`src/rtl/router_mesh_param.sv`:
```
// router_mesh_param: 5-port XY mesh router, per-input FIFOs, round-robin outputs.
// Define ROUTER_STATS_EN to add saturating per-output forward counters.
module router_mesh_param #(
  parameter int DATA_WIDTH = 16,
  parameter int MESH_X     = 4,
  parameter int MESH_Y     = 2,
  parameter int ROUTER_X   = 0,
  parameter int ROUTER_Y   = 0,
  parameter int FIFO_DEPTH = 4
) (
  input  logic                    clk,
  input  logic                    rst_n,
  input  logic [5*DATA_WIDTH-1:0] in_data,
  input  logic [4:0]              in_valid,
  output logic [4:0]              in_full_out,
  output logic [5*DATA_WIDTH-1:0] out_data,
  output logic [4:0]              out_valid,
  input  logic [4:0]              out_full_in
`ifdef ROUTER_STATS_EN
  ,
  output logic [5*16-1:0]         stat_fwd_cnt
`endif
);
  localparam int DW = DATA_WIDTH;
  localparam int AX = $clog2(MESH_X);
  localparam int AW = $clog2(FIFO_DEPTH);
  localparam logic [DW-1:0] RX = DW'(ROUTER_X);
  localparam logic [DW-1:0] RY = DW'(ROUTER_Y);
  localparam logic [DW-1:0] MX = DW'(MESH_X);
  localparam logic [DW-1:0] MY = DW'(MESH_Y);
  localparam logic [AW:0] DEPTH = (AW+1)'(FIFO_DEPTH);
  localparam logic [AW:0] FULL_TH = (AW+1)'(FIFO_DEPTH - 1);
  localparam logic [AW:0] ONE_C = (AW+1)'(1);
  localparam logic [AW-1:0] ONE_P = AW'(1);
  localparam logic [4:0] PRESENT = {
    ROUTER_Y != 0, ROUTER_Y != MESH_Y - 1,
    ROUTER_X != 0, ROUTER_X != MESH_X - 1, 1'b1};

  logic [4:0][DW-1:0] w_in;
  logic [4:0][DW-1:0] w_head;
  logic [DW-1:0]      w_dx [5];
  logic [DW-1:0]      w_dy [5];
  logic [DW-1:0]      r_mem [5][FIFO_DEPTH];
  logic [AW-1:0]      r_rd [5];
  logic [AW-1:0]      r_wr [5];
  logic [AW:0]        r_cnt [5];
  logic [2:0]         r_rr [5];
  logic [4:0]         w_req [5];
  logic [2:0]         w_gidx [5];
  logic [2:0]         w_rr_nxt [5];
  logic [4:0]         w_empty;
  logic [4:0]         w_drop;
  logic [4:0]         w_pop;
  logic [4:0]         w_wr;
  logic [4:0]         w_gv;
  logic [4:0][DW-1:0] r_odata;
  logic [4:0]         r_ovalid;

  assign w_in      = in_data;
  assign out_data  = r_odata;
  assign out_valid = r_ovalid;

  // Upper flit bits above the x field form dst_y, so stray high bits
  // mark the flit as out-of-mesh.
  always_comb begin
    for (int p = 0; p < 5; p++) begin
      w_head[p]  = r_mem[p][r_rd[p]];
      w_empty[p] = (r_cnt[p] == '0);
      w_dx[p]    = DW'(w_head[p][AX-1:0]);
      w_dy[p]    = w_head[p] >> AX;
      w_drop[p]  = 1'b0;
      w_req[p]   = '0;
      if (!w_empty[p]) begin
        if (w_dx[p] >= MX || w_dy[p] >= MY) w_drop[p] = 1'b1;
        else if (w_dx[p] > RX) w_req[p][1] = 1'b1;
        else if (w_dx[p] < RX) w_req[p][2] = 1'b1;
        else if (w_dy[p] > RY) w_req[p][3] = 1'b1;
        else if (w_dy[p] < RY) w_req[p][4] = 1'b1;
        else w_req[p][0] = 1'b1;
      end
    end
  end

  always_comb begin : arb
    logic [2:0] idx;
    for (int o = 0; o < 5; o++) begin
      w_gv[o]     = 1'b0;
      w_gidx[o]   = '0;
      w_rr_nxt[o] = r_rr[o];
      for (int k = 0; k < 5; k++) begin
        idx = 3'((32'(r_rr[o]) + k) % 5);
        if (!w_gv[o] && !out_full_in[o] && w_req[idx][o]) begin
          w_gv[o]     = 1'b1;
          w_gidx[o]   = idx;
          w_rr_nxt[o] = (idx == 3'd4) ? 3'd0 : idx + 3'd1;
        end
      end
    end
  end

  always_comb begin
    w_pop = w_drop;
    for (int o = 0; o < 5; o++)
      if (w_gv[o]) w_pop[w_gidx[o]] = 1'b1;
  end

  always_comb begin
    for (int p = 0; p < 5; p++) begin
      w_wr[p] = PRESENT[p] && in_valid[p] &&
                (r_cnt[p] != DEPTH || w_pop[p]);
      in_full_out[p] = PRESENT[p] && (r_cnt[p] >= FULL_TH);
    end
  end

  always_ff @(posedge clk or negedge rst_n) begin
    if (!rst_n) begin
      for (int p = 0; p < 5; p++) begin
        r_rd[p]  <= '0;
        r_wr[p]  <= '0;
        r_cnt[p] <= '0;
        for (int e = 0; e < FIFO_DEPTH; e++) r_mem[p][e] <= '0;
      end
    end else begin
      for (int p = 0; p < 5; p++) begin
        if (w_wr[p]) begin
          r_mem[p][r_wr[p]] <= w_in[p];
          r_wr[p] <= r_wr[p] + ONE_P;
        end
        if (w_pop[p]) r_rd[p] <= r_rd[p] + ONE_P;
        if (w_wr[p] && !w_pop[p]) r_cnt[p] <= r_cnt[p] + ONE_C;
        else if (!w_wr[p] && w_pop[p]) r_cnt[p] <= r_cnt[p] - ONE_C;
      end
    end
  end

  always_ff @(posedge clk or negedge rst_n) begin
    if (!rst_n) begin
      r_ovalid <= '0;
      r_odata  <= '0;
      for (int o = 0; o < 5; o++) r_rr[o] <= '0;
    end else begin
      for (int o = 0; o < 5; o++) begin
        r_ovalid[o] <= w_gv[o];
        if (w_gv[o]) r_odata[o] <= w_head[w_gidx[o]];
        r_rr[o] <= w_rr_nxt[o];
      end
    end
  end

`ifdef ROUTER_STATS_EN
  logic [4:0][15:0] r_stat;

  assign stat_fwd_cnt = r_stat;

  always_ff @(posedge clk or negedge rst_n) begin
    if (!rst_n) begin
      r_stat <= '0;
    end else begin
      for (int o = 0; o < 5; o++)
        if (w_gv[o] && r_stat[o] != 16'hFFFF)
          r_stat[o] <= r_stat[o] + 16'd1;
    end
  end
`endif

endmodule

```
`config.mk`:
```
export PLATFORM = asap7
export DESIGN_NAME = router_mesh_param
export DESIGN_NICKNAME = d
export VERILOG_FILES = /design/src/rtl/router_mesh_param.sv
export SDC_FILE = /design/constraint.sdc
export NUM_CORES = 1
export LEC_CHECK = 0
export BUFFER_PORTS_ARGS = -buffer_cell BUFx2_ASAP7_75t_R
export CAP_MARGIN = 20
export CORE_MARGIN = 1.2
export CORE_UTILIZATION = 30
export CORNER = WC
export CTS_CLUSTER_SIZE = 8
export DETAILED_ROUTE_END_ITERATION = 8
export GPL_ROUTABILITY_DRIVEN = 0
export PLACE_DENSITY = 0.59
export REMOVE_ABC_BUFFERS = 1
export SLEW_MARGIN = 20
export SYNTH_ARGS = -nofsm -noshare
export SYNTH_HDL_FRONTEND = slang
export SYNTH_SLANG_ARGS = --single-unit
```
`constraint.sdc`:
```
# times in ps, capacitances in fF
create_clock -name clk -period 2690 [get_ports clk]
set_clock_uncertainty 15 [all_clocks]
set_input_delay 538 -clock clk [delete_from_list [all_inputs] [get_ports clk]]
set_output_delay 538 -clock clk [all_outputs]
set_load 0.5 [all_outputs]
```
==> flow_summary.rst, run 1 <==
.. list-table::
   :header-rows: 1

   * - Metric
     - Value
   * - Run status
     - complete, no violations
   * - Startpoint Class
     - register
   * - F_max
     - 0.692 GHz
   * - Share of cells above drive strength 1
     - 31.8%
   * - Fraction of registers with async set/reset
     - 100%
   * - Critical path data required time
     - about 2800 ps
   * - Die outline height
     - 31.8 µm
   * - CTS tree
     - built
   * - Hold WC Path Type
     - reg -> reg
   * - Post-route standard cell area excluding fillers
     - 293 µm²
   * - Post-synthesis instance area
     - 259 µm²
   * - Count of cell types in the netlist
     - between 40 and 50
   * - Number of buffers created by CTS
     - 40
   * - Clock latency on the worst-skew pair
     - 131 ps
   * - Root cell of the clock tree
     - BUFx8
   * - Fin. Hold Viols
     - 0
   * - RSZ-0062 raised after global routing
     - false
   * - Finish-stage setup viols
     - 0
   * - Accumulated negative setup slack
     - 0 ps
   * - Vias per inst
     - around 7.5
   * - Total track usage
     - 6.88%
   * - Sink count of the clock tree
     - 279
   * - Maximum fanout count along the critical path
     - 43
   * - Headroom to the max-slew limit
     - 21.4%
   * - Buffers inserted during post-CTS setup optimization
     - 0
   * - DRC violation total after the first TritonRoute iteration
     - 491
   * - Overall power consumption
     - 0.553 mW
   * - Port bufs
     - 109
   * - Core area
     - 855 µm²
   * - Total congestion overflow after global routing
     - 0
   * - Initial core utilization
     - 30.3%
   * - Synthesized-area fraction occupied by adder cells
     - 0.152%
   * - Post_cts resized
     - 0
   * - Synth warn
     - 1
   * - Bufs on Longest Clock Path
     - 3
   * - Via count of the first global-routing pass
     - between 15,000 and 20,000
   * - # rows
     - 108
   * - Fraction of the mapped netlist area in compound gates
     - 31.3%
   * - Post-cts hold buffer count
     - 0
   * - Critical path endpoint category
     - register
   * - Register area
     - between 100 and 150 µm²
   * - Share of the synthesized netlist area taken by xor and xnor gates
     - 1.67%
   * - Worst-margin pin slew
     - 251 ps
   * - Flip-flop and latch count after synthesis
     - ~280
   * - Library cell with the largest summed area after synthesis
     - DFFASRHQNx1
   * - Number of standard cells after synthesis
     - 1,819
   * - Final Critical Period
     - 1444 ps
   * - Antenna Nets Post-Route
     - 0
   * - Static leakage power
     - 2830 nW
   * - Wirelength, routed
     - 5910 µm
   * - Global-route wire length before repair
     - 9040 µm
   * - Fraction of synthesized cell area taken by the top area cell type
     - 40.8%
   * - Share of synthesized area occupied by flip-flops and latches
     - 40.8%
   * - Number of pins exceeding their max-slew limit in the final report
     - 0
   * - Largest net degree at the start of global routing
     - 78
   * - Number of placed I/O pins
     - between 150 and 200
   * - Share of synthesized cell area in and, or, nand and nor gates
     - 17.6%
   * - Synth-to-Final Area Change
     - 13.1%
   * - Cell Pwr Density
     - 1890 mW/mm²
   * - Number of levels in the clock H-tree
     - 2
   * - Reg2reg path depth
     - 14
   * - Worst reg2reg path endpoint
     - r_wr[9]
   * - Flop2flop setup slack
     - 1246 ps
   * - DRC violations left
     - 0
   * - Width of the chip
     - roughly 32 µm
   * - Combinational family with the most area after synthesis
     - compound AO/OA/AOI/OAI gates
   * - Area post-placement
     - 279 µm²
   * - Arrival time reported for the critical path endpoint
     - 1518 ps
   * - Number of diodes added for antenna fixing
     - 0
   * - Type of the setup path with the least slack
     - reg -> reg
   * - Post-Syn Area per Cell
     - 0.142 µm²
   * - Startpoint of the worst setup timing path
     - r_rd[3]
   * - Startpoint of the most critical hold path
     - out_data[50]
   * - Post-DP HPWL
     - 4040 µm
   * - Clock-pin slew reported for the worst setup and hold paths after clock tree synthesis
     - 15 ps
   * - Biggest area contributors in the synthesized netlist
     - DFFASRHQNx1 (41%), OA21x2 (9.0%), AO211x2 (7.4%), NAND2x1 (5.6%), AO21x1 (4.3%)
   * - Routed wire length per instance
     - 2.43 µm
   * - Most frequently used flop master after synthesis
     - DFFASRHQNx1
   * - Detailed-router iteration count before antenna repair
     - 4
   * - Final critical-path share of the clock period
     - around 54%
   * - Filler Cell Count
     - 3,955
   * - Area of the multi-input gates
     - 131 µm²
   * - Hold Crit Endpoint
     - out_data[50]
   * - Total via count in the routed design
     - 18,227
   * - Number of nets in the finished design
     - 2,255
   * - Number of maximum-capacitance violations
     - 0
   * - Start of the worst register-to-register path
     - r_rd[3]
   * - Die Footprint
     - 0.00101 mm²
   * - Peak VDD IR
     - 0.000736 V
   * - Worst hold stages
     - 1
==> cell families (layout without fill, tap and decap cells) <==
family | count (synthesis) | after routing
buffers and inverters | 378 | 409
AND/OR/NAND/NOR | 498 | 498
flip-flops | 279 | 279
XOR/XNOR | 27 | 27
AO/OA/AOI/OAI | 632 | 632
adder cells (fa/ha/maj) | 3 | 3
other | 2 | 315
==> state kept, by name, summed over array words and instances, names as in the netlist <==
register	count
out_data	48
out_valid	3
r_cnt	15
r_mem	192
r_rd	6
r_rr	9
r_wr	6
==> power by group <==
| group | internal [mW] | switching [mW] | total [mW] | leakage (nW) |
|---|---|---|---|---|
| Combinational | 0.122 | 0.130 | 0.254 | 1860 |
| Sequential | 0.151 | 0.0307 | 0.183 | 696 |
| Clock | 0.0763 | 0.0404 | 0.117 | 272 |
==> metrics by stage <==
step	std cells	hold slack [ps]	setup slack, ps	utilization, %
floorplan	1987	61.6	569	-
global placement	2384	64.5	1190	32.6
detailed placement	2384	65.9	1181	32.6
CTS	2426	65.9	1239	34.1
global route	2434	69.9	1206	34.2
finish	2434	65.6	1246	34.2
==> Yosys cell counts (29+ instances only) <==
cell type and n:
DFFASRHQNx1 279, INVx1 231, OA21x2 228, NAND2x1 165, AO21x1 127, BUFx2 116
AO211x2 82, AND3x1 72, AND2x2 71, OR3x1 52, OA211x2 46, AOI21x1 40
OR4x1 31, AND4x1 30, NOR2x1 29
==> placed cells by master (no fill, tap or decap), types with 11 or more instances in the layout <==
| master | instances |
|---|---|
| INVx1 | 231 |
| AO211x2 | 82 |
| OA21x2 | 228 |
| NAND2x1 | 165 |
| OR4x1 | 31 |
| AND2x2 | 71 |
| TIELOx1 | 36 |
| AO21x1 | 127 |
| AND3x1 | 72 |
| BUFx16f | 40 |
| OAI21x1 | 11 |
| DFFASRHQNx1 | 279 |
| OR3x1 | 52 |
| BUFx2 | 120 |
| XNOR2x2 | 24 |
| AOI211x1 | 24 |
| OR2x2 | 21 |
| OA211x2 | 46 |
| AND4x1 | 30 |
| TIEHIx1 | 279 |
| AOI21x1 | 40 |
| NOR2x1 | 29 |
==> final cells by class <==
type                            instances  area share, %
Clock buffer                           42           4.27
Tie cell                              315           4.71
Multi-Input combinational cell       1160           44.9
Sequential cell                       279           36.1
Tap cell                              271           2.70
Timing Repair Buffer                  134           3.85
Inverter                              233           3.49
==> worst max-delay path by stage <==
stage / endpoint / cells past startpoint
finish: r_wr[9] / 14
global route: r_mem[311] / 14
CTS: r_wr[9] / 14
detailed placement: r_mem[311] / 13
global placement: r_wr[9] / 13
floorplan: r_mem[192] / 13
==> critical path, cell delays in order, from the launching register on <==
cell         delay [ps]
DFFASRHQNx1         166
INVx1               145
AO211x2              75
AND4x1              107
OA211x2              81
AOI21x1              23
OR4x1                78
OA211x2              73
AND3x1               85
NAND2x1              62
AND3x1               85
AO211x2             125
BUFx2               155
AND3x1               63
OA21x2               32
==> layer usage <==
layer  routed length, µm  track usage [%]  up-vias
M7                     0                0        -
M6                     0                0        0
M5                   206             1.68        0
M4                   524             1.95      178
M3                  2900             14.0     1030
M2                  2280             16.0    10343
M1                     -                -     6676
Note: power is estimated with default switching activity, not from simulation.
==> run 2, diff against run 1 <==
Settings changed: ABC_AREA from default to 1.
Clock period 2690 ps to 1386 ps, I/O delays scaled along.
==> run 2 against run 1 <==
  * Critical endpoint is now r_mem[108]
  * Non-clock buffer count grew 4
  * Global-route usage shrank 0.43 points
  * Hold slack gained 2.2 ps
==> flow_summary.rst, run 2 <==
.. list-table::
   :header-rows: 1

   * - Metric
     - Value
   * - Library cell with the largest summed area after synthesis
     - DFFASRHQNx1 (unchanged)
   * - Run status
     - complete, no violations (unchanged)
   * - Count of cell types in the netlist
     - 43 (was 44)
   * - DRC violation total after the first TritonRoute iteration
     - 292 (was 491)
   * - Root cell of the clock tree
     - BUFx8 (unchanged)
   * - Peak VDD IR
     - 0.00132 V (was 0.000736 V)
   * - Most frequently used flop master after synthesis
     - DFFASRHQNx1 (unchanged)
   * - Fin. Hold Viols
     - 0 (unchanged)
   * - Accumulated negative setup slack
     - 0 ps (unchanged)
   * - Largest net degree at the start of global routing
     - 94 (was 78)
   * - Number of diodes added for antenna fixing
     - 0 (unchanged)
   * - Type of the setup path with the least slack
     - reg -> reg (unchanged)
   * - Start of the worst register-to-register path
     - r_rd[7] (was r_rd[3])
   * - Worst-margin pin slew
     - 241 ps (was 251 ps)
   * - Antenna Nets Post-Route
     - 0 (unchanged)
   * - M4 WL post-DR
     - 410 µm (was 524 µm)
   * - Bufs on Longest Clock Path
     - 3 (unchanged)
   * - Most frequent cells after synthesis
     - NAND2x1 (311), INVx1 (283), OAI21x1 (280) (was DFFASRHQNx1 (279), INVx1 (231), OA21x2 (228))
   * - Number of levels in the clock H-tree
     - 2 (unchanged)
   * - Post_cts resized
     - 0 (unchanged)
   * - Largest register FFs
     - 192 (unchanged)
   * - Initial core utilization
     - 30.2% (was 30.3%)
   * - Total via count in the routed design
     - 18,194 (was 18,227)
   * - Final cell utilization of the core
     - 33.9% (was 34.2%)
   * - Post-route standard cell area excluding fillers
     - 311 µm² (was 293 µm²)
   * - Clock latency on the worst-skew pair
     - 136 ps (was 131 ps)
   * - RSZ-0062 raised after global routing
     - false (unchanged)
   * - Number of nets in the finished design
     - 2,540 (was 2,255)
   * - DRC violations left
     - 0 (unchanged)
   * - Arrival time reported for the critical path endpoint
     - 1307 ps (was 1518 ps)
   * - Register with the most flip-flops
     - r_mem (unchanged)
   * - Commonest non-fill, non-tap cell in the layout
     - NAND2x1
   * - Fraction of registers with async set/reset
     - 100% (unchanged)
   * - Startpoint of the most critical hold path
     - r_cnt[8] (was out_data[50])
   * - Largest stage delay, worst path
     - 133 ps (was 166 ps)
   * - Clock-pin slew reported for the worst setup and hold paths after clock tree synthesis
     - 15 ps (about the same)
   * - Most common cell in the netlist
     - NAND2x1 (was DFFASRHQNx1)
   * - Total congestion overflow after global routing
     - 0 (unchanged)
   * - Number of placed I/O pins
     - 182 (unchanged)
   * - Static leakage power
     - 2810 nW (was 2830 nW)
   * - Post-synthesis instance area
     - 277 µm² (was 259 µm²)
   * - Critical path endpoint category
     - register (unchanged)
   * - Wirelength, routed
     - 5780 µm (was 5910 µm)
   * - Worst hold stages
     - 1 (unchanged)
   * - CTS tree
     - built (unchanged)
   * - Cell repeated most along the worst path
     - NAND2x1 (was AND3x1)
   * - Startpoint Class
     - register (unchanged)
   * - Cell Pwr Density
     - 4160 mW/mm² (was 1890 mW/mm²)
   * - Number of standard cells after synthesis
     - 2,077 (was 1,819)
   * - Via count of the first global-routing pass
     - 17,007 (was 16,708)
   * - Width of the chip
     - 32.8 µm (was 31.8 µm)
   * - Post-cts hold buffer count
     - 0 (unchanged)
   * - Post-Syn Area per Cell
     - 0.133 µm² (was 0.142 µm²)
   * - Overall power consumption
     - 1.29 mW (was 0.553 mW)
   * - Final Critical Period
     - 1226 ps (was 1444 ps)
   * - Die outline height
     - 32.8 µm (was 31.8 µm)
   * - Biggest area contributors in the synthesized netlist
     - DFFASRHQNx1 (38%), OAI21x1 (12%), NAND2x1 (9.8%), NOR2x1 (7.9%), INVx1 (4.5%) (was DFFASRHQNx1 (41%), OA21x2 (9.0%), AO211x2 (7.4%), NAND2x1 (5.6%), AO21x1 (4.3%))
   * - Area post-placement
     - 298 µm² (was 279 µm²)
   * - Routed wire length per instance
     - 2.11 µm (was 2.43 µm)
   * - Worst reg2reg path endpoint
     - r_mem[108] (was r_wr[9])
   * - Buffers inserted during post-CTS setup optimization
     - 0 (unchanged)
   * - M2 WL
     - 2270 µm (was 2280 µm)
   * - Cell-by-cell listing of the critical path
     - BUFx5 > NAND2x1 > NOR3x1 > NOR2x1 > INVx1 > NAND2x1 > AOI21x1 > NAND2x2 > NAND2x1 > NAND2x1 > INVx1 > AOI21x1 > OAI21x1 > NOR2x2 > NAND3x2 > AND2x2 > AOI21x1 > NOR2x2 > NOR2x2 > AOI21x1 > NAND2x1 > BUFx2 > OA21x2 (was INVx1 > AO211x2 > AND4x1 > OA211x2 > AOI21x1 > OR4x1 > OA211x2 > AND3x1 > NAND2x1 > AND3x1 > AO211x2 > BUFx2 > AND3x1 > OA21x2)
   * - Finish-stage setup viols
     - 0 (unchanged)
   * - Synth warn
     - 1 (unchanged)
   * - Share of synthesized area occupied by flip-flops and latches
     - 38.2% (was 40.8%)
   * - Hold Crit Endpoint
     - r_cnt[8] (was out_data[50])
   * - Flip-flop and latch count after synthesis
     - 279 (unchanged)
   * - Port bufs
     - 109 (unchanged)
   * - Largest delay share family, worst path
     - simple AND/OR/NAND/NOR gates (unchanged)
   * - Critical path's slowest cell
     - DFFASRHQNx1 (unchanged)
   * - Final critical-path share of the clock period
     - 88.5% (was 53.7%)
   * - Flop2flop setup slack
     - 160 ps (was 1246 ps)
   * - Fraction of synthesized cell area taken by the top area cell type
     - 38.2% (was 40.8%)
   * - Post-DP HPWL
     - 4170 µm (was 4040 µm)
   * - Startpoint of the worst setup timing path
     - r_rd[7] (was r_rd[3])
   * - Number of maximum-capacitance violations
     - 0 (unchanged)
   * - Total track usage
     - 6.46% (was 6.88%)
   * - Die Footprint
     - 0.00108 mm² (was 0.00101 mm²)
   * - Detailed-router iteration count before antenna repair
     - 4 (unchanged)
   * - Share of cells above drive strength 1
     - 15.8% (was 31.8%)
   * - Core area
     - 918 µm² (was 855 µm²)
   * - Vias per inst
     - 6.66 (was 7.49)
   * - Crit path buffers/inverters
     - 4 (was 2)
   * - # rows
     - 112 (was 108)
   * - Critical path data required time
     - 1467 ps (was 2764 ps)
   * - Number of buffers created by CTS
     - 40 (unchanged)
   * - Sink count of the clock tree
     - 279 (unchanged)
   * - F_max
     - 0.816 GHz (was 0.692 GHz)
   * - Highest-count cells in the layout ignoring fill and taps
     - NAND2x1 (311), INVx1 (282), OAI21x1 (280) (was DFFASRHQNx1 (279), TIEHIx1 (279), INVx1 (231))
   * - Hold WC Path Type
     - reg -> reg (unchanged)
   * - Maximum fanout count along the critical path
     - 33 (was 43)
   * - Reg2reg path depth
     - 23 (was 14)
   * - Synth-to-Final Area Change
     - 12.2% (was 13.1%)
   * - Headroom to the max-slew limit
     - 24.8% (was 21.4%)
   * - Number of pins exceeding their max-slew limit in the final report
     - 0 (unchanged)
   * - M3 Routed Length
     - 2890 µm (was 2900 µm)
   * - Global-route wire length before repair
     - 9070 µm (was 9040 µm)
[run 2: cell types whose count changed in the layout (fill, tap and decap cells not counted), sizes merged, moves of 22 or more]
| cell | change |
|---|---|
| INV | +65 |
| AND3 | -22 |
| OA21 | -178 |
| NOR3 | +23 |
| OR4 | -30 |
| OAI21 | +269 |
| NAND3 | +63 |
| NOR2 | +263 |
| NAND2 | +159 |
| OA211 | -42 |
| AO211 | -82 |
| AND4 | -28 |
| AO21 | -51 |
[run 2: report_power, final]
group          internal [mW]  total (mW)  switching (mW)
clock network          0.150       0.232          0.0818
registers              0.287       0.360          0.0729
logic                  0.254       0.702           0.446
total                  0.690        1.29           0.601
[run 2: area by class of cell]
class	instances	area, µm²
multi-input cells	1378	146
flip-flops and latches	279	106
clock buffers	42	12.5
well taps	281	8.19
fillers	4328	607
repair buffers	138	11.3
inverters	296	13.5
tie cells	315	13.8
clock inverters	2	0.292
[run 2: kinds of logic (layout without fill, tap and decap cells)]
family | after synthesis | count (layout) | share of synthesized area, %
compound gates | 501 | 501 | 20.4
xor+xnor | 20 | 20 | 1.16
buf+inv | 418 | 478 | 9.28
flops | 279 | 279 | 38.2
other cells | 2 | 315 | 0.0316
simple gates | 857 | 857 | 31.0
[run 2: per-stage QoR]
stage,setup slack [ps],hold WS (ps),instances
2_1_floorplan,-150,61.7,2268
3_3_place_gp,188,65.3,2685
3_5_place_dp,176,66.9,2685
4_1_cts,168,69.0,2729
5_1_grt,111,72.5,2731
6_report,160,67.8,2731
[run 2: worst max-delay path by stage]
stage,endpoint,cells after the start
5_1_grt,r_mem[296],24
3_3_place_gp,r_mem[296],24
4_1_cts,r_mem[296],24
3_5_place_dp,r_mem[300],24
6_report,r_mem[108],23
2_1_floorplan,r_mem[192],22
[run 2: routing by layer]
| metal | up-vias | GRT usage, % |
|---|---|---|
| M1 | 6965 | - |
| M7 | - | 0 |
| M2 | 10282 | 14.9 |
| M3 | 772 | 13.4 |
| M4 | 173 | 1.51 |
| M5 | 2 | 1.60 |
| M6 | 0 | 0 |
